[src/rtl/fmul_36bit_norm_pkg.sv]
// Shared widths, constants and stage bundles for the 36-bit FP multiplier back end.
// Result format: {sign[35], exp[34:24], fract[23:0]}, exponent bias 1023.
package fmul36_pkg;

  localparam int SIGN_W  = 1;
  localparam int EXP_W   = 11;
  localparam int FRACT_W = 24;
  localparam int BIAS    = 1023;
  localparam int EXP_MAX = 2047;

  localparam logic [35:0] CANON_NAN = 36'h7FF800000;

  // Normalized but unrounded product, carried from stage 1 to stage 2.
  typedef struct packed {
    logic        sign;
    logic [13:0] e;
    logic [23:0] mant;
    logic        guard;
    logic        sticky;
    logic        nan;
    logic        inf;
    logic        zero;
  } s1_t;

  typedef struct packed {
    logic [35:0] result;
    logic        invalid;
    logic        overflow;
    logic        underflow;
    logic        inexact;
  } s2_t;

endpackage

[src/rtl/fmul_36bit_norm_if.sv]
// Upstream bundle (multiply stage) and downstream result port of the normalizer.
// Handshake: a beat moves when REQ/VALID is high and the receiver's BUSY is low; BUSY stalls everything.
interface fmul_36bit_norm_if;
  logic        iDATA_REQ;
  logic        oDATA_BUSY;
  logic        iDATA_SIGN;
  logic [12:0] iDATA_EXP;
  logic [49:0] iDATA_FRACT;
  logic        iDATA_EXCEPT_EXP_A0;
  logic        iDATA_EXCEPT_EXP_B0;
  logic        iDATA_EXCEPT_EXP_A1;
  logic        iDATA_EXCEPT_EXP_B1;
  logic        iDATA_EXCEPT_FRACT_A0;
  logic        iDATA_EXCEPT_FRACT_B0;
  logic        oDATA_VALID;
  logic        iDATA_BUSY;
  logic [35:0] oDATA_RESULT;
  logic        oDATA_FLAG_INVALID;
  logic        oDATA_FLAG_OVERFLOW;
  logic        oDATA_FLAG_UNDERFLOW;
  logic        oDATA_FLAG_INEXACT;

  modport master (
    output iDATA_REQ, iDATA_SIGN, iDATA_EXP, iDATA_FRACT,
           iDATA_EXCEPT_EXP_A0, iDATA_EXCEPT_EXP_B0, iDATA_EXCEPT_EXP_A1,
           iDATA_EXCEPT_EXP_B1, iDATA_EXCEPT_FRACT_A0, iDATA_EXCEPT_FRACT_B0,
           iDATA_BUSY,
    input  oDATA_BUSY, oDATA_VALID, oDATA_RESULT, oDATA_FLAG_INVALID,
           oDATA_FLAG_OVERFLOW, oDATA_FLAG_UNDERFLOW, oDATA_FLAG_INEXACT
  );

  modport slave (
    input  iDATA_REQ, iDATA_SIGN, iDATA_EXP, iDATA_FRACT,
           iDATA_EXCEPT_EXP_A0, iDATA_EXCEPT_EXP_B0, iDATA_EXCEPT_EXP_A1,
           iDATA_EXCEPT_EXP_B1, iDATA_EXCEPT_FRACT_A0, iDATA_EXCEPT_FRACT_B0,
           iDATA_BUSY,
    output oDATA_BUSY, oDATA_VALID, oDATA_RESULT, oDATA_FLAG_INVALID,
           oDATA_FLAG_OVERFLOW, oDATA_FLAG_UNDERFLOW, oDATA_FLAG_INEXACT
  );
endinterface

[src/rtl/fmul_36bit_norm_pipe_reg.sv]
// Valid + data pipeline register; holds while the downstream is busy.
// Data only loads on a valid beat so the output keeps the last real result.
module fmul_pipe_reg #(
  parameter int W = 8
) (
  input  logic         iCLOCK,
  input  logic         iRESET,
  input  logic         iRESET_SYNC,
  input  logic         iDATA_BUSY,
  input  logic         iVALID,
  input  logic [W-1:0] iDATA,
  output logic         oVALID,
  output logic [W-1:0] oDATA
);

  always_ff @(posedge iCLOCK or posedge iRESET) begin
    if (iRESET) begin
      oVALID <= 1'b0;
      oDATA  <= '0;
    end else if (iRESET_SYNC) begin
      oVALID <= 1'b0;
      oDATA  <= '0;
    end else if (!iDATA_BUSY) begin
      oVALID <= iVALID;
      if (iVALID) oDATA <= iDATA;
    end
  end

endmodule

[src/rtl/fmul_36bit_norm.sv]
// Normalize, round-to-nearest-even and pack the raw 36-bit FP product.
// Stage 1 decodes specials and normalizes; stage 2 rounds, range-checks and packs.
module fmul_36bit_norm
  import fmul36_pkg::*;
#(
  parameter int P_BIAS_ADJ = 512,
  parameter int P_EXP_MAX  = 2047
) (
  input  logic           iCLOCK,
  input  logic           iRESET,
  input  logic           iRESET_SYNC,
  fmul_36bit_norm_if.slave bus
);

  s1_t         s1_d;
  s1_t         s1_q;
  logic        s1_valid;
  s2_t         s2_d;
  s2_t         s2_q;
  logic        s2_valid;
  logic        inc;
  logic [24:0] sum;
  logic [13:0] e_rnd;
  logic        a0, b0, a1, b1, fa0, fb0;

  assign bus.oDATA_BUSY = bus.iDATA_BUSY;

  assign a0  = bus.iDATA_EXCEPT_EXP_A0;
  assign b0  = bus.iDATA_EXCEPT_EXP_B0;
  assign a1  = bus.iDATA_EXCEPT_EXP_A1;
  assign b1  = bus.iDATA_EXCEPT_EXP_B1;
  assign fa0 = bus.iDATA_EXCEPT_FRACT_A0;
  assign fb0 = bus.iDATA_EXCEPT_FRACT_B0;

  always_comb begin
    s1_d      = '0;
    s1_d.sign = bus.iDATA_SIGN;
    s1_d.e    = {bus.iDATA_EXP[12], bus.iDATA_EXP} - 14'(P_BIAS_ADJ);
    // NaN operand, or Inf times zero
    s1_d.nan  = (a1 & ~fa0) | (b1 & ~fb0) | (a1 & fa0 & b0) | (b1 & fb0 & a0);
    s1_d.inf  = (a1 | b1) & ~s1_d.nan;
    s1_d.zero = (a0 | b0) & ~s1_d.nan & ~s1_d.inf;
    if (bus.iDATA_FRACT[49]) begin
      s1_d.mant   = bus.iDATA_FRACT[48:25];
      s1_d.guard  = bus.iDATA_FRACT[24];
      s1_d.sticky = |bus.iDATA_FRACT[23:0];
      s1_d.e      = s1_d.e + 14'd1;
    end else begin
      s1_d.mant   = bus.iDATA_FRACT[47:24];
      s1_d.guard  = bus.iDATA_FRACT[23];
      s1_d.sticky = |bus.iDATA_FRACT[22:0];
    end
  end

  fmul_pipe_reg #(.W($bits(s1_t))) u_stage1 (
    .iCLOCK      (iCLOCK),
    .iRESET      (iRESET),
    .iRESET_SYNC (iRESET_SYNC),
    .iDATA_BUSY  (bus.iDATA_BUSY),
    .iVALID      (bus.iDATA_REQ),
    .iDATA       (s1_d),
    .oVALID      (s1_valid),
    .oDATA       (s1_q)
  );

  always_comb begin
    inc   = s1_q.guard & (s1_q.sticky | s1_q.mant[0]);
    sum   = {1'b0, s1_q.mant} + {24'd0, inc};
    // mantissa carry-out: sum[23:0] is already zero, only the exponent moves
    e_rnd = s1_q.e + {13'd0, sum[24]};
    s2_d  = '0;
    if (s1_q.nan) begin
      s2_d.result  = CANON_NAN;
      s2_d.invalid = 1'b1;
    end else if (s1_q.inf) begin
      s2_d.result = {s1_q.sign, 11'h7FF, 24'h0};
    end else if (s1_q.zero) begin
      s2_d.result = {s1_q.sign, 35'h0};
    end else if ($signed(e_rnd) >= $signed(14'(P_EXP_MAX))) begin
      s2_d.result   = {s1_q.sign, 11'h7FF, 24'h0};
      s2_d.overflow = 1'b1;
      s2_d.inexact  = 1'b1;
    end else if ($signed(e_rnd) <= 14'sd0) begin
      s2_d.result    = {s1_q.sign, 35'h0};
      s2_d.underflow = 1'b1;
      s2_d.inexact   = 1'b1;
    end else begin
      s2_d.result  = {s1_q.sign, e_rnd[10:0], sum[23:0]};
      s2_d.inexact = s1_q.guard | s1_q.sticky;
    end
  end

  fmul_pipe_reg #(.W($bits(s2_t))) u_stage2 (
    .iCLOCK      (iCLOCK),
    .iRESET      (iRESET),
    .iRESET_SYNC (iRESET_SYNC),
    .iDATA_BUSY  (bus.iDATA_BUSY),
    .iVALID      (s1_valid),
    .iDATA       (s2_d),
    .oVALID      (s2_valid),
    .oDATA       (s2_q)
  );

  assign bus.oDATA_VALID          = s2_valid;
  assign bus.oDATA_RESULT         = s2_q.result;
  assign bus.oDATA_FLAG_INVALID   = s2_q.invalid;
  assign bus.oDATA_FLAG_OVERFLOW  = s2_q.overflow;
  assign bus.oDATA_FLAG_UNDERFLOW = s2_q.underflow;
  assign bus.oDATA_FLAG_INEXACT   = s2_q.inexact;

endmodule

[src/flat_wrapper.sv]
// flat-port wrapper written by rule: the top's interface ports become plain ports
module fmul_36bit_norm_flat import fmul36_pkg::*;
#(
  parameter int P_BIAS_ADJ = 512,
  parameter int P_EXP_MAX  = 2047
)
  (iCLOCK, iRESET, iRESET_SYNC, bus_iDATA_REQ, bus_iDATA_SIGN, bus_iDATA_EXP, bus_iDATA_FRACT, bus_iDATA_EXCEPT_EXP_A0, bus_iDATA_EXCEPT_EXP_B0, bus_iDATA_EXCEPT_EXP_A1, bus_iDATA_EXCEPT_EXP_B1, bus_iDATA_EXCEPT_FRACT_A0, bus_iDATA_EXCEPT_FRACT_B0, bus_iDATA_BUSY, bus_oDATA_BUSY, bus_oDATA_VALID, bus_oDATA_RESULT, bus_oDATA_FLAG_INVALID, bus_oDATA_FLAG_OVERFLOW, bus_oDATA_FLAG_UNDERFLOW, bus_oDATA_FLAG_INEXACT);
  fmul_36bit_norm_if bus_i ();
  input  logic iCLOCK;
  input  logic iRESET;
  input  logic iRESET_SYNC;
  input wire logic [$bits(bus_i.iDATA_REQ)-1:0] bus_iDATA_REQ;
  input wire logic [$bits(bus_i.iDATA_SIGN)-1:0] bus_iDATA_SIGN;
  input wire logic [$bits(bus_i.iDATA_EXP)-1:0] bus_iDATA_EXP;
  input wire logic [$bits(bus_i.iDATA_FRACT)-1:0] bus_iDATA_FRACT;
  input wire logic [$bits(bus_i.iDATA_EXCEPT_EXP_A0)-1:0] bus_iDATA_EXCEPT_EXP_A0;
  input wire logic [$bits(bus_i.iDATA_EXCEPT_EXP_B0)-1:0] bus_iDATA_EXCEPT_EXP_B0;
  input wire logic [$bits(bus_i.iDATA_EXCEPT_EXP_A1)-1:0] bus_iDATA_EXCEPT_EXP_A1;
  input wire logic [$bits(bus_i.iDATA_EXCEPT_EXP_B1)-1:0] bus_iDATA_EXCEPT_EXP_B1;
  input wire logic [$bits(bus_i.iDATA_EXCEPT_FRACT_A0)-1:0] bus_iDATA_EXCEPT_FRACT_A0;
  input wire logic [$bits(bus_i.iDATA_EXCEPT_FRACT_B0)-1:0] bus_iDATA_EXCEPT_FRACT_B0;
  input wire logic [$bits(bus_i.iDATA_BUSY)-1:0] bus_iDATA_BUSY;
  output wire logic [$bits(bus_i.oDATA_BUSY)-1:0] bus_oDATA_BUSY;
  output wire logic [$bits(bus_i.oDATA_VALID)-1:0] bus_oDATA_VALID;
  output wire logic [$bits(bus_i.oDATA_RESULT)-1:0] bus_oDATA_RESULT;
  output wire logic [$bits(bus_i.oDATA_FLAG_INVALID)-1:0] bus_oDATA_FLAG_INVALID;
  output wire logic [$bits(bus_i.oDATA_FLAG_OVERFLOW)-1:0] bus_oDATA_FLAG_OVERFLOW;
  output wire logic [$bits(bus_i.oDATA_FLAG_UNDERFLOW)-1:0] bus_oDATA_FLAG_UNDERFLOW;
  output wire logic [$bits(bus_i.oDATA_FLAG_INEXACT)-1:0] bus_oDATA_FLAG_INEXACT;
  assign bus_i.iDATA_REQ = bus_iDATA_REQ;
  assign bus_i.iDATA_SIGN = bus_iDATA_SIGN;
  assign bus_i.iDATA_EXP = bus_iDATA_EXP;
  assign bus_i.iDATA_FRACT = bus_iDATA_FRACT;
  assign bus_i.iDATA_EXCEPT_EXP_A0 = bus_iDATA_EXCEPT_EXP_A0;
  assign bus_i.iDATA_EXCEPT_EXP_B0 = bus_iDATA_EXCEPT_EXP_B0;
  assign bus_i.iDATA_EXCEPT_EXP_A1 = bus_iDATA_EXCEPT_EXP_A1;
  assign bus_i.iDATA_EXCEPT_EXP_B1 = bus_iDATA_EXCEPT_EXP_B1;
  assign bus_i.iDATA_EXCEPT_FRACT_A0 = bus_iDATA_EXCEPT_FRACT_A0;
  assign bus_i.iDATA_EXCEPT_FRACT_B0 = bus_iDATA_EXCEPT_FRACT_B0;
  assign bus_i.iDATA_BUSY = bus_iDATA_BUSY;
  assign bus_oDATA_BUSY = bus_i.oDATA_BUSY;
  assign bus_oDATA_VALID = bus_i.oDATA_VALID;
  assign bus_oDATA_RESULT = bus_i.oDATA_RESULT;
  assign bus_oDATA_FLAG_INVALID = bus_i.oDATA_FLAG_INVALID;
  assign bus_oDATA_FLAG_OVERFLOW = bus_i.oDATA_FLAG_OVERFLOW;
  assign bus_oDATA_FLAG_UNDERFLOW = bus_i.oDATA_FLAG_UNDERFLOW;
  assign bus_oDATA_FLAG_INEXACT = bus_i.oDATA_FLAG_INEXACT;
  fmul_36bit_norm #(.P_BIAS_ADJ(P_BIAS_ADJ), .P_EXP_MAX(P_EXP_MAX)) u_core (.iCLOCK(iCLOCK), .iRESET(iRESET), .iRESET_SYNC(iRESET_SYNC), .bus(bus_i));
endmodule
[config.mk]
export PLATFORM = ihp-sg13g2
export DESIGN_NAME = fmul_36bit_norm_flat
export DESIGN_NICKNAME = d
export VERILOG_FILES = /design/src/rtl/fmul_36bit_norm_pkg.sv /design/src/rtl/fmul_36bit_norm_if.sv /design/src/rtl/fmul_36bit_norm_pipe_reg.sv /design/src/rtl/fmul_36bit_norm.sv /design/src/flat_wrapper.sv
export SDC_FILE = /design/constraint.sdc
export NUM_CORES = 1
export LEC_CHECK = 0
export BUFFER_PORTS_ARGS = -buffer_cell sg13g2_buf_4
export CORE_UTILIZATION = 58
export CTS_CLUSTER_DIAMETER = 40
export DETAILED_ROUTE_END_ITERATION = 8
export PLACE_DENSITY = 0.81
export REMOVE_ABC_BUFFERS = 1
export SLEW_MARGIN = 20
export SYNTH_ARGS = -nofsm -noshare
export SYNTH_HDL_FRONTEND = slang
export SYNTH_HIERARCHICAL = 1
export SYNTH_SLANG_ARGS = --single-unit
[constraint.sdc]
create_clock -name iCLOCK -period 5.02 [get_ports iCLOCK]
set_input_delay 0.502 -clock iCLOCK [delete_from_list [all_inputs] [get_ports iCLOCK]]
set_output_delay 0.502 -clock iCLOCK [all_outputs]
set_load 0.005 [all_outputs]
* Word-level counts from Yosys, hierarchy flattened
Index checks and enable logic that the tools add are counted.
** Word-level totals
- Output and inout port bits :: 42
- Bits of input ports :: 75
- Word-level logic and storage cells :: 64
- Register bits :: 86
** Cells by class
- Add/sub/neg operators :: 4
- Reductions and logical operators :: 6
- Bitwise logic cells :: 21
- Eq/ne operators :: 1
- Multiplexer cells :: 26
- Order comparisons :: 2
** Operator list (number)
- $mux 35 :: 4
- $mux 44 :: 3
- $mux 40 :: 3
- $mux 36 :: 1
- $mux 26 :: 1
- $add 24x1->25 :: 1
- $reduce_or 24->1 :: 1
- $reduce_or 23->1 :: 1
- $add 14x1->14 :: 1
- $add 14x1->14 const B :: 1
- $ge 14x12->1 const B :: 1
- $le 14x1->1 const B :: 1
- $mux 14 :: 1
- $sub 13x11->14 const B :: 1
- $and 1x1->1 :: 10
- $mux 1 :: 10
- $mux 3 :: 3
- $or 1x1->1 :: 7
- $not 1->1 :: 4
- $reduce_and 2->1 :: 2
- $reduce_bool 2->1 :: 2
- $ne 2x2->1 const B :: 1

* Longest topological paths before layout
Gate-level depths: netlist (run 1).
- Depth after elaboration :: 13
- Mapped depth :: 11
- Mapped depth without buffers :: 8

* Cells and area by module
Netlist (run 1), hierarchy kept.
** By module, submodules not included
- fmul_pipe_reg at u_core.u_stage1 :: times used 1, area each 4171.3 um^2, cells each 197
- fmul_pipe_reg at u_core.u_stage2 :: times used 1, area each 3795.7 um^2, cells each 180
- fmul_36bit_norm :: times used 1, area each 3278.6 um^2, cells each 269

* Least setup slack after synthesis (run 1)
No wires, ideal clock.
- Path type :: flip-flop to flip-flop
- From :: reg u_core.u_stage1.oDATA[4]
- To :: reg u_core.u_stage2.oDATA[23]
- Slack :: 3.356 ns
- Stages on the path, launching flop included :: 12
- Data arrival time :: 1.546 ns
- Path through :: dfrbpq_1 > and4_1 > buf_2 > and4_1 > buf_8 > nand3b_1 > a221oi_1 > a21oi_2 > buf_8 > nor3_2 > nor2b_1 > mux2_1
** RTL lines
- from (decl) :: line fmul_36bit_norm_pipe_reg.sv:13 : output logic [W-1:0] oDATA
- from (signal assigned) :: line fmul_36bit_norm_pipe_reg.sv:25 : if (iVALID) oDATA <= iDATA;
- to (signal assigned) :: line fmul_36bit_norm_pipe_reg.sv:25
- to (decl) :: line fmul_36bit_norm_pipe_reg.sv:13

==> impl_metrics.json, run 1 <==
{
  "post_synth.cell_area_avg_um2": 17.4,
  "clockRootBuffer": "buf_8",
  "yosys.cell_types.count": 35,
  "dp_hpwl_mm": 16.3,
  "areaGrowthSynthToFinish_pct": 19.1,
  "antenna_cells_inserted": 0,
  "crit_path_start_kind": "register",
  "max_stage_delay_ns": 0.27,
  "worst-slew-pin-transition_ns": 0.327,
  "crit_family": "simple AND/OR/NAND/NOR gates",
  "drt-initial-drc-count": 227,
  "synthTopCellsByArea": "dfrbpq_1 (37%), mux2_1 (17%), nor2b_1 (14%)",
  "routedLengthmetal2_mm": 10.7,
  "synth-seq-area-share_pct": 37.5,
  "ff2ff_path_depth": 11,
  "portBuffers": 116,
  "worstSetupEndpointType": "register",
  "crit_path_cell_trace": "and4_1 > and4_1 > buf_1 > and4_1 > mux2_2 > a21oi_2 > buf_1 > buf_1 > nor3_2 > nor2b_1 > mux2_1",
  "post-synth-top-area-fraction_pct": 37.5,
  "critical_path_peak_fanout": 8,
  "dieWidth_um": 174,
  "fanout_violations": 1,
  "min_period_ns": 2.34,
  "cts_setup_buffers": 0,
  "holdCritPathClass": "reg -> reg",
  "clk_latency_ns": 0.31,
  "number_of_nets_with_antenna_violations_after_detailed_routing": 0,
  "tritoncts": "done",
  "cts_max_path_buffers": 2,
  "synth.ff_latch_count": 86,
  "final_report_max_slew_violation_count": 0,
  "grt_max_degree": 17,
  "detailroute.via_count": 4869,
  "wl_metal4_um": 240,
  "wl_metal3_mm": 9.37,
  "yosysWarnings": 6,
  "num_rows": 36,
  "timing_hold_violations_final": 0,
  "critical_path.slowest_cell": "and4_1",
  "final.setup.tns_ns": 0,
  "core_region_area_mm2": 0.0189,
  "ports_placed_on_the_boundary": 117,
  "synth_cells": 646,
  "failed_checks": "fanout limit",
  "hold_slack_ns": 0.312,
  "top_layer_used": "Metal5",
  "route.final.wire_length_mm": 20.3,
  "grt_setup_unrepaired": "false",
  "fillers": 847,
  "gr-usage-all-layers_pct": 9.22,
  "worst_skew_ns": 0.0226,
  "final_common_cell": "nor2b_1",
  "remaining_drc_errors": 0,
  "cts.htree.levels": 4,
  "maxCapViolations": 0,
  "start_to_end_type_of_the_worst_setup_path": "reg -> reg",
  "maxSlewHeadroom_pct": 87.0,
  "power_per_cell_area_mw_per_mm2": 142,
  "fin_crit_sh_pct": 46.7,
  "clk_pin_slew_worst_paths_ns": 0.03,
  "drive_above_1_share_pct": 20.3,
  "cts_buffers": 17,
  "clock.fmax_mhz": 426,
  "timing.critical_path.required_ns": 5.19,
  "via_count_of_the_first_global_routing_pass": 5190,
  "numClockSinks": 86,
  "p_leak_nw": 448,
  "wire_length_of_the_first_global_routing_pass_mm": 32.7,
  "regArea_mm2": 0.00421,
  "worstPathBufferInverterCount": 3,
  "antenna_found_initial": 0,
  "multi_input_comb_area_mm2": 0.00618,
  "postSynth.topFlopCell": "dfrbpq_1",
  "post-synth-top-area-cell": "dfrbpq_1",
  "global_route.overflow_total": 0,
  "vdd_ir_drop_max_uv": 2490,
  "routed_via_density": 6.03,
  "cts_repair_resize_count": 0,
  "layout.cells.most_common_list": "nor2b_1 (169), buf_4 (116), mux2_1 (106), dfrbpq_1 (86), buf_1 (66)",
  "initial_utilization_pct": 59.6,
  "cts_hold_repair.buffers": 0,
  "nets": 874,
  "detail_route.wl_per_cell_um": 25.1,
  "gp_routability_congestion": 0.615,
  "hold-path-cell-count": 2,
  "syn-cell-area_mm2": 0.0112,
  "area_enclosed_by_the_die_boundary_mm2": 0.0304,
  "worst_ep_arrival_time_ns": 2.52,
  "drt-pass1-iter-count": 4,
  "num_tap_cells": 0,
  "die_h_um": 174,
  "timing.final.setup_violations": 0,
  "status": "finished with violations",
  "critical_path_depth": 11
}
==> where the power goes <==
part           internal [mW]  total, mW  switching (mW)
Sequential             0.957      0.973          0.0161
Combinational          0.124      0.221          0.0966
Clock                  0.483      0.702           0.218
Total                   1.56       1.90           0.331
==> Yosys cell counts, types with 11 or more instances <==
cell	instances
nor2b_1	169
nand4_1	13
xor2_1	19
nand2_1	22
nand3b_1	11
dfrbpq_1	86
and4_1	15
buf_2	13
and2_1	12
xnor2_1	28
nand3_1	25
nor3_2	21
mux2_1	106
nor2_1	12
buf_1	16
==> cell families after synthesis <==
kind of cell | count (synthesis) | synth area share, %
AOI/OAI and AO/OA | 11 | 1.03
muxes | 111 | 18.0
and+or+nand+nor | 337 | 29.9
DFF | 86 | 37.5
xor gates and xnor gates | 47 | 6.07
buffers and inverters | 54 | 7.58
==> layer usage <==
| layer | GRT usage, % | vias up |
|---|---|---|
| Metal3 | 14.7 | 58 |
| Metal5 | 0 | - |
| Metal4 | 0.0298 | 2 |
| Metal1 | - | 2583 |
| Metal2 | 23.1 | 2226 |
==> worst reg2reg max path, delay by kind of cell, from the launching register on <==
family,cells,stage delay (ns)
multiplexers,2,0.33
AND/OR/NAND/NOR,5,0.90
AO/OA/AOI/OAI,1,0.08
buffers and inverters,3,0.68
flip-flops,1,0.24
==> registers in the layout (all words and copies together) (netlist names) <==
| signal | flops |
|---|---|
| u_core/u_stage2/oVALID | 1 |
| u_core/u_stage2/oDATA | 40 |
| u_core/u_stage1/oDATA | 44 |
| u_core/u_stage1/oVALID | 1 |
==> path summary, 6_finish.rpt <==
path / slack [ns] / end / start
max reg2reg: 2.68 / u_core/u_stage2/oDATA[5] / u_core/u_stage1/oDATA[4]
max in group asynchronous: 3.63 / u_core/u_stage1/oDATA[35] / iRESET
min in group asynchronous: 0.52 / u_core/u_stage2/oDATA[12] / iRESET
min reg2reg: 0.31 / u_core/u_stage2/oVALID / u_core/u_stage2/oVALID
min: 0.31 / u_core/u_stage2/oVALID / u_core/u_stage2/oVALID
max: 2.68 / u_core/u_stage2/oDATA[5] / u_core/u_stage1/oDATA[4]
==> layout make-up <==
cell class	count	area share (%)
timing repair buffer	182	16.1
sequential	86	31.5
clock buffer	17	5.60
clock inverter	10	0.406
inverter	6	0.244
multi-input combinational	506	46.1
==> metrics by stage <==
stage	worst slack [ns]	power (mW)	cell area (um2)	std cells	utilization [%]
3_3_place_gp	2.81	1.19	12600	780	66.7
3_5_place_dp	2.70	1.20	12600	780	66.7
6_report	2.68	1.90	13400	807	70.9
4_1_cts	2.68	1.90	13400	807	70.9
5_1_grt	2.48	1.96	13400	807	70.9
2_1_floorplan	2.93	1.11	10400	598	-
Note: power is estimated with default switching activity, not from simulation.
==> run 2: changes to the inputs <==
--- a/config.mk
+++ b/config.mk
@@ -5,11 +5,12 @@
 export SDC_FILE = /design/constraint.sdc
 export NUM_CORES = 1
 export LEC_CHECK = 0
+export ABC_AREA = 1
 export BUFFER_PORTS_ARGS = -buffer_cell sg13g2_buf_4
-export CORE_UTILIZATION = 58
+export CORE_UTILIZATION = 57
 export CTS_CLUSTER_DIAMETER = 40
 export DETAILED_ROUTE_END_ITERATION = 8
-export PLACE_DENSITY = 0.81
+export PLACE_DENSITY = 0.8
 export REMOVE_ABC_BUFFERS = 1
 export SLEW_MARGIN = 20
 export SYNTH_ARGS = -nofsm -noshare
==> constraint.sdc (replaced) <==
create_clock -name iCLOCK -period 2.2 [get_ports iCLOCK]
set_input_delay 0.22 -clock iCLOCK [delete_from_list [all_inputs] [get_ports iCLOCK]]
set_output_delay 0.22 -clock iCLOCK [all_outputs]
set_load 0.005 [all_outputs]
==> run 2 against run 1 <==
The run ends with fanout limit, setup timing unresolved. Sequential share of layout area rose by 1.2 points. Flip-flop and latch count stayed put. Global-route usage rose by 1.0 points. Synthesized area shrank 9.7%. Clock power grew 40%. Cell count up 16%. Utilization is 4.5 points higher. Non-clock buffer count grew 105. Hold slack worse by 0.28 ns. Largest power group unchanged. Highest routed layer is now Metal4.
==> impl_metrics.json, run 2 <==
{
  "vdd_ir_drop_max_uv": 6880,
  "synth_mux_area_share_pct": 3.75,
  "min_period_ns": 2.88,
  "synth_common_cells": "nand3_1 (175), nand2_1 (130), dfrbpq_1 (86)",
  "synth-compound-area-share_pct": 2.50,
  "timing_hold_violations_final": 0,
  "tritoncts": "done",
  "post-synth-top-area-fraction_pct": 41.5,
  "failed_checks": "fanout limit, setup timing",
  "final_report_max_slew_violation_count": 0,
  "cts_hold_repair.buffers": 0,
  "drive_above_1_share_pct": 22.7,
  "syn-cell-area_mm2": 0.0102,
  "combinational_family_with_the_most_area_after_synthesis": "simple AND/OR/NAND/NOR gates",
  "numClockSinks": 86,
  "antenna_cells_inserted": 0,
  "synth-seq-area-share_pct": 41.5,
  "initial_utilization_pct": 59.4,
  "gr-usage-all-layers_pct": 10.2,
  "nets": 1004,
  "drt-pass1-iter-count": 4,
  "wire_length_of_the_first_global_routing_pass_mm": 34.3,
  "grt_util_metal3_pct": 15.7,
  "placedInstanceArea_mm2": 0.0120,
  "timing.critical_path.required_ns": 2.42,
  "dp_hpwl_mm": 16.5,
  "final_common_cell": "nand3_1",
  "area_enclosed_by_the_die_boundary_mm2": 0.0284,
  "postSynth.topFlopCell": "dfrbpq_1",
  "status": "finished with violations",
  "worst_ep_arrival_time_ns": 3.10,
  "num_rows": 34,
  "p_leak_nw": 357,
  "largest-register": "u_core/u_stage1/oDATA",
  "power_per_cell_area_mw_per_mm2": 284,
  "layout.cells.most_common_list": "nand3_1 (175), buf_1 (155), nand2_1 (122), buf_4 (118), dfrbpq_1 (84)",
  "crit_path_start_kind": "register",
  "holdCritPathClass": "in -> reg",
  "grt_max_degree": 17,
  "cts_buffers": 17,
  "place_worst_setup_slack_ns": -0.677,
  "synthesized_area_fraction_occupied_by_xor_and_xnor_cells_pct": 5.00,
  "gp_routability_congestion": 0.579,
  "maxSlewHeadroom_pct": 90.3,
  "postLayoutSetupSlackWorst_ns": -0.681,
  "cts_max_path_buffers": 2,
  "max_stage_delay_ns": 0.19,
  "remaining_drc_errors": 0,
  "drt-initial-drc-count": 388,
  "yosysWarnings": 6,
  "wl_metal3_mm": 9.41,
  "portBuffers": 116,
  "detail_route.wl_per_cell_um": 23.1,
  "maxCapViolations": 0,
  "hold_slack_ns": 0.0347,
  "cts.htree.levels": 4,
  "post_synth.cell_area_avg_um2": 15.2,
  "placedCellCount": 872,
  "antenna_found_initial": 0,
  "top_usage_layer": "Metal2",
  "worst-slew-pin-transition_ns": 0.243,
  "design_power_total_mw": 3.66,
  "wl_metal4_um": 734,
  "detailroute.via_count": 5541,
  "via_count_of_the_first_global_routing_pass": 5572,
  "synth_simple_gate_area_share_pct": 36.1,
  "post-synth-top-area-cell": "dfrbpq_1",
  "number_of_nets_with_antenna_violations_after_detailed_routing": 0,
  "dieWidth_um": 169,
  "clk_latency_ns": 0.34,
  "critical_path.slowest_cell": "dfrbpq_1",
  "gr-usage-metal2_pct": 26.5,
  "routed_via_density": 5.91,
  "post_layout_nonfiller_instances": 937,
  "fanout_violations": 1,
  "synthMostInstantiatedCell": "nand3_1",
  "ports_placed_on_the_boundary": 117,
  "routedLengthmetal2_mm": 11.5,
  "route.final.wire_length_mm": 21.7,
  "synthTopCellsByArea": "dfrbpq_1 (41%), nand3_1 (16%), nand2_1 (9.3%)",
  "synth_cells": 668,
  "clk_pin_slew_worst_paths_ns": 0.04,
  "clock.fmax_mhz": 347,
  "die_h_um": 169,
  "global_route.overflow_total": 0,
  "start_to_end_type_of_the_worst_setup_path": "reg -> reg",
  "worstSetupEndpointType": "register",
  "final_area_mm2": 0.0129,
  "num_tap_cells": 0,
  "reg_top3": "u_core/u_stage1/oDATA: 44 flops, u_core/u_stage2/oDATA: 40 flops",
  "worst_skew_ns": 0.00570,
  "areaGrowthSynthToFinish_pct": 27.0,
  "grt_setup_unrepaired": "true",
  "timing.final.setup_violations": 38,
  "fin_crit_sh_pct": 131,
  "cell_mode_on_critical_path": "buf_1",
  "core_region_area_mm2": 0.0171,
  "largest_reg_flops": 44,
  "yosys.cell_types.count": 28,
  "clockRootBuffer": "buf_4",
  "grt_util_metal4_pct": 0,
  "critical_path_peak_fanout": 3,
  "synth.ff_latch_count": 86
}
## run 2: through the flow
stage,TNS [ns],util (%)
final,-23.92,75.5
after global routing,-32.09,75.5
after CTS,-20.10,74.6
after detailed placement,-22.17,70.2
after global placement,-18.12,70.2
after floorplan,-25.08,-
## run 2: cells by family after synthesis
logic type | Yosys count
AOI/OAI and AO/OA | 28
xor gates and xnor gates | 35
buffers and inverters | 92
DFF | 86
muxes | 21
and+or+nand+nor | 406
## run 2: cell type report
cell class                 count  area (um2)
inverter                      47         279
clock inverter                10        54.4
sequential                    86        4220
fill                         742        4190
multi-input combinational    490        4920
timing repair buffer         287        3030
clock buffer                  17         392
## run 2: critical path: cells and delay by family (launching register included)
kind	cells	cell delay, ns
AND/OR/NAND/NOR	11	1.42
flip-flops	1	0.19
buffers and inverters	12	0.93
AO/OA/AOI/OAI	1	0.09
XOR/XNOR	1	0.12
## run 2: power breakdown
group	internal, mW	switching, mW
combinational	0.228	0.248
clock	0.562	0.418
sequential	2.18	0.0296
total	2.97	0.696
## run 2: path summary, 6_finish.rpt
path | start | endpoint | slack, ns | depth (start not counted)
worst max register to register | u_core/u_stage1/oDATA[7] | u_core/u_stage2/oDATA[34] | -0.68 | 25
worst min register to register | u_core/u_stage2/oDATA[0] | u_core/u_stage2/oDATA[0] | 0.30 | 2
min in group asynchronous | iRESET | u_core/u_stage2/oDATA[10] | 0.22 | 2
worst max-delay path | u_core/u_stage1/oDATA[7] | u_core/u_stage2/oDATA[34] | -0.68 | 25
max in group asynchronous | iRESET | u_core/u_stage2/oDATA[32] | 1.41 | 4
worst min-delay path | iRESET_SYNC | u_core/u_stage2/oVALID | 0.03 | 2
## run 2: routing by layer
metal,part of all wire (%),vias up
Metal4,3.4,0
Metal5,0,-
Metal1,-,2865
Metal2,53,2526
Metal3,43,150
## run 2: timing repair
item                                    CTS  global route
endpoints found under the setup margin   38            38
resized for setup                        23            15
pin swaps                                27            26
setup buffers                            27            15
==> run 3: changes to the inputs <==
--- a/config.mk
+++ b/config.mk
@@ -7,13 +7,12 @@
 export LEC_CHECK = 0
 export ABC_AREA = 1
 export BUFFER_PORTS_ARGS = -buffer_cell sg13g2_buf_4
-export CORE_UTILIZATION = 57
+export CORE_UTILIZATION = 50
 export CTS_CLUSTER_DIAMETER = 40
 export DETAILED_ROUTE_END_ITERATION = 8
-export PLACE_DENSITY = 0.8
+export PLACE_DENSITY = 0.76
 export REMOVE_ABC_BUFFERS = 1
 export SLEW_MARGIN = 20
 export SYNTH_ARGS = -nofsm -noshare
 export SYNTH_HDL_FRONTEND = slang
-export SYNTH_HIERARCHICAL = 1
 export SYNTH_SLANG_ARGS = --single-unit
==> constraint.sdc (replaced) <==
create_clock -name iCLOCK -period 2.57 [get_ports iCLOCK]
set_input_delay 0.257 -clock iCLOCK [delete_from_list [all_inputs] [get_ports iCLOCK]]
set_output_delay 0.257 -clock iCLOCK [all_outputs]
set_load 0.005 [all_outputs]
==> run 3 against run 2 <==
The flow still finishes with violations (fanout limit, setup timing). Cell count down 9.2%. Critical path type unchanged. Flip-flop and latch count did not move. Largest power group unchanged. Hold slack better by 0.051 ns. Sequential share of layout area grew 4.1 points. Highest routed layer unchanged.
==> impl_metrics.json, run 3 <==
{
  "status": "finished with violations",
  "failed_checks": "fanout limit, setup timing",
  "area_enclosed_by_the_die_boundary_mm2": 0.0281,
  "maxSlewHeadroom_pct": 86.4,
  "cts.htree.levels": 4,
  "detailroute.via_count": 4850,
  "clock.fmax_mhz": 362,
  "gp_routability_congestion": 0.607,
  "worst_skew_ns": 0.00477,
  "dp_hpwl_mm": 15.5,
  "cts_buffers": 17,
  "reg_top3": "u_core.u_stage1.oDATA: 44 flops, u_core.u_stage2.oDATA: 40 flops",
  "worst_ep_arrival_time_ns": 2.97,
  "synthMostInstantiatedCell": "nand2_1",
  "final_area_mm2": 0.0115,
  "clk_latency_ns": 0.33,
  "critical_path.slowest_cell": "dfrbpq_1",
  "post_layout_nonfiller_instances": 851,
  "final.setup.tns_ns": -5.75,
  "worst_r2r_endpoint": "u_core.u_stage2.oDATA[33]",
  "yosys.cell_types.count": 25,
  "layout.cells.most_common_list": "nand2_1 (122), buf_4 (120), inv_1 (110), o21ai_1 (97), dfrbpq_1 (85)",
  "grt_max_degree": 17,
  "regArea_mm2": 0.00421,
  "cell_mode_on_critical_path": "nand4_1",
  "max_stage_delay_ns": 0.18,
  "synth_cells": 646,
  "postLayoutSetupSlackWorst_ns": -0.190,
  "synthTopCellsByArea": "dfrbpq_1 (48%), nand2_1 (11%), o21ai_1 (10%)",
  "timing.critical_path.required_ns": 2.78,
  "worstPathBufferInverterCount": 4,
  "wl_metal3_mm": 8.47,
  "cts_hold_repair.buffers": 0,
  "drive_above_1_share_pct": 21.4,
  "gr-usage-all-layers_pct": 9.72,
  "hold_slack_ns": 0.0857,
  "ports_placed_on_the_boundary": 117,
  "crit_family": "simple AND/OR/NAND/NOR gates",
  "routedLengthmetal2_mm": 10.6,
  "drt-initial-drc-count": 243,
  "placedInstanceArea_mm2": 0.0107,
  "drt-pass1-iter-count": 4,
  "nets": 918,
  "p_leak_nw": 413,
  "yosysWarnings": 1,
  "crit_path_cell_trace": "buf_1 > nand2_1 > nor3_1 > nand4_1 > nor3_2 > nand4_1 > nor3_2 > nand4_1 > nor3_2 > nand4_1 > buf_2 > nor3_1 > nand3_1 > xnor2_1 > nor2_2 > nand3_1 > buf_2 > buf_8 > nand3_1 > nand2_1 > nand2_2 > a21oi_2",
  "num_tap_cells": 0,
  "hold_start": "bus_iDATA_SIGN",
  "areaGrowthSynthToFinish_pct": 30.5,
  "fillers": 879,
  "synth-seq-area-share_pct": 48.0,
  "clk_pin_slew_worst_paths_ns": 0.03,
  "antenna_found_initial": 0,
  "top_layer_used": "Metal4",
  "num_rows": 34,
  "final_report_max_slew_violation_count": 0,
  "largest_reg_flops": 44,
  "synth.ff_latch_count": 86,
  "final_common_cell": "nand2_1",
  "worstSetupEndpointType": "register",
  "final_core_utilization_pct": 67.6,
  "routed_via_density": 5.70,
  "worst-slew-pin-transition_ns": 0.341,
  "start_to_end_type_of_the_worst_setup_path": "reg -> reg",
  "multi_input_comb_area_mm2": 0.00380,
  "syn-cell-area_mm2": 0.00878,
  "initial_utilization_pct": 51.8,
  "maxCapViolations": 0,
  "timing.final.setup_violations": 38,
  "critical_path_peak_fanout": 8,
  "hold-path-cell-count": 3,
  "antenna_cells_inserted": 0,
  "detail_route.wl_per_cell_um": 23.0,
  "design_power_total_mw": 3.14,
  "via_count_of_the_first_global_routing_pass": 4969,
  "vdd_ir_drop_max_uv": 5960,
  "post-synth-top-area-cell": "dfrbpq_1",
  "ff2ff_path_depth": 22,
  "min_period_ns": 2.76,
  "postSynth.topFlopCell": "dfrbpq_1",
  "post_synth.cell_area_avg_um2": 13.6,
  "regToRegStartpoint": "u_core.u_stage1.oDATA[5]",
  "synth_common_cells": "nand2_1 (135), inv_1 (100), o21ai_1 (97)",
  "post-synth-top-area-fraction_pct": 48.0,
  "grt_setup_unrepaired": "true",
  "largest-register": "u_core.u_stage1.oDATA",
  "power_per_cell_area_mw_per_mm2": 274,
  "tritoncts": "done",
  "timing_hold_violations_final": 0,
  "holdCritPathClass": "in -> reg",
  "remaining_drc_errors": 0,
  "wire_length_of_the_first_global_routing_pass_mm": 31.7,
  "clockRootBuffer": "buf_4",
  "number_of_nets_with_antenna_violations_after_detailed_routing": 0,
  "dieWidth_um": 168,
  "place_worst_setup_slack_ns": -0.213,
  "flop2flop_setup_slack_ns": -0.19,
  "numClockSinks": 86,
  "portBuffers": 116,
  "fanout_violations": 1,
  "wl_metal4_um": 569,
  "hold_end": "u_core.u_stage1.oDATA[43]",
  "fin_crit_sh_pct": 107,
  "placedCellCount": 798,
  "route.final.wire_length_mm": 19.6,
  "crit_path_start_kind": "register",
  "cts_max_path_buffers": 2,
  "core_region_area_mm2": 0.0170,
  "die_h_um": 168,
  "global_route.overflow_total": 0
}
-- run 3: cell types whose count changed after synthesis, moves of 5 or more --
cell	delta
nor2_1	+33
inv_1	+58
buf_8	-22
mux2_1	-21
nor3_2	-19
xnor2_1	-13
o21ai_1	+81
buf_2	-8
nand3_1	-130
buf_1	+17
nand2_1	+5
xor2_1	-13
nor2b_1	-8
a21oi_1	+23
-- run 3: cell type report --
type                       instances  share of cell area [%]
sequential                        86                    36.8
timing repair buffer             208                    21.3
multi-input combinational        428                    33.2
clock inverter                    10                   0.475
clock buffer                      17                    3.42
inverter                         102                    4.91
-- run 3: routing by layer --
metal	track usage, %	up-vias
Metal1	-	2553
Metal5	0	-
Metal2	25.4	2169
Metal4	0	0
Metal3	14.7	128
-- run 3: worst max-delay path by stage --
stage	startpoint	end	slack, ns	cells after the start
2_1_floorplan	u_core.u_stage1.oDATA[5]	u_core.u_stage2.oDATA[10]	-0.18	16
3_3_place_gp	u_core.u_stage1.oDATA[5]	u_core.u_stage2.oDATA[25]	-0.05	20
3_5_place_dp	u_core.u_stage1.oDATA[5]	u_core.u_stage2.oDATA[23]	-0.21	20
4_1_cts	u_core.u_stage1.oDATA[6]	u_core.u_stage2.oDATA[23]	-0.10	20
5_1_grt	u_core.u_stage1.oDATA[5]	u_core.u_stage2.oDATA[28]	-0.48	22
6_report	u_core.u_stage1.oDATA[5]	u_core.u_stage2.oDATA[33]	-0.19	22
-- run 3: cells by family after synthesis --
kind of cell	count (synthesis)	synth area share (%)
flip-flops	86	48.0
XOR/XNOR	9	1.49
buffers and inverters	132	9.75
AO/OA/AOI/OAI	138	14.4
AND/OR/NAND/NOR	281	26.4
-- run 3: worst reg2reg max path, delay by kind of cell (launching register included) --
family                    cells  stage delay, ns
and+or+nand+nor              16            1.83
buffers and inverters         4            0.40
DFF                           1            0.18
xor gates and xnor gates      1            0.16
AOI/OAI and AO/OA             1            0.05
-- run 3: repair_timing --
| action | 4_1_cts | 5_1_grt |
|---|---|---|
| pin swaps | 7 | 4 |
| endpoints found under the setup margin | 38 | 38 |
| setup buffers | 24 | 5 |
| gates resized for setup | 26 | 12 |
-- run 3: where the power goes --
group	total [mW]	internal, mW	switching (mW)
clock network	0.826	0.481	0.345
logic	0.385	0.183	0.201
registers	1.93	1.90	0.0275
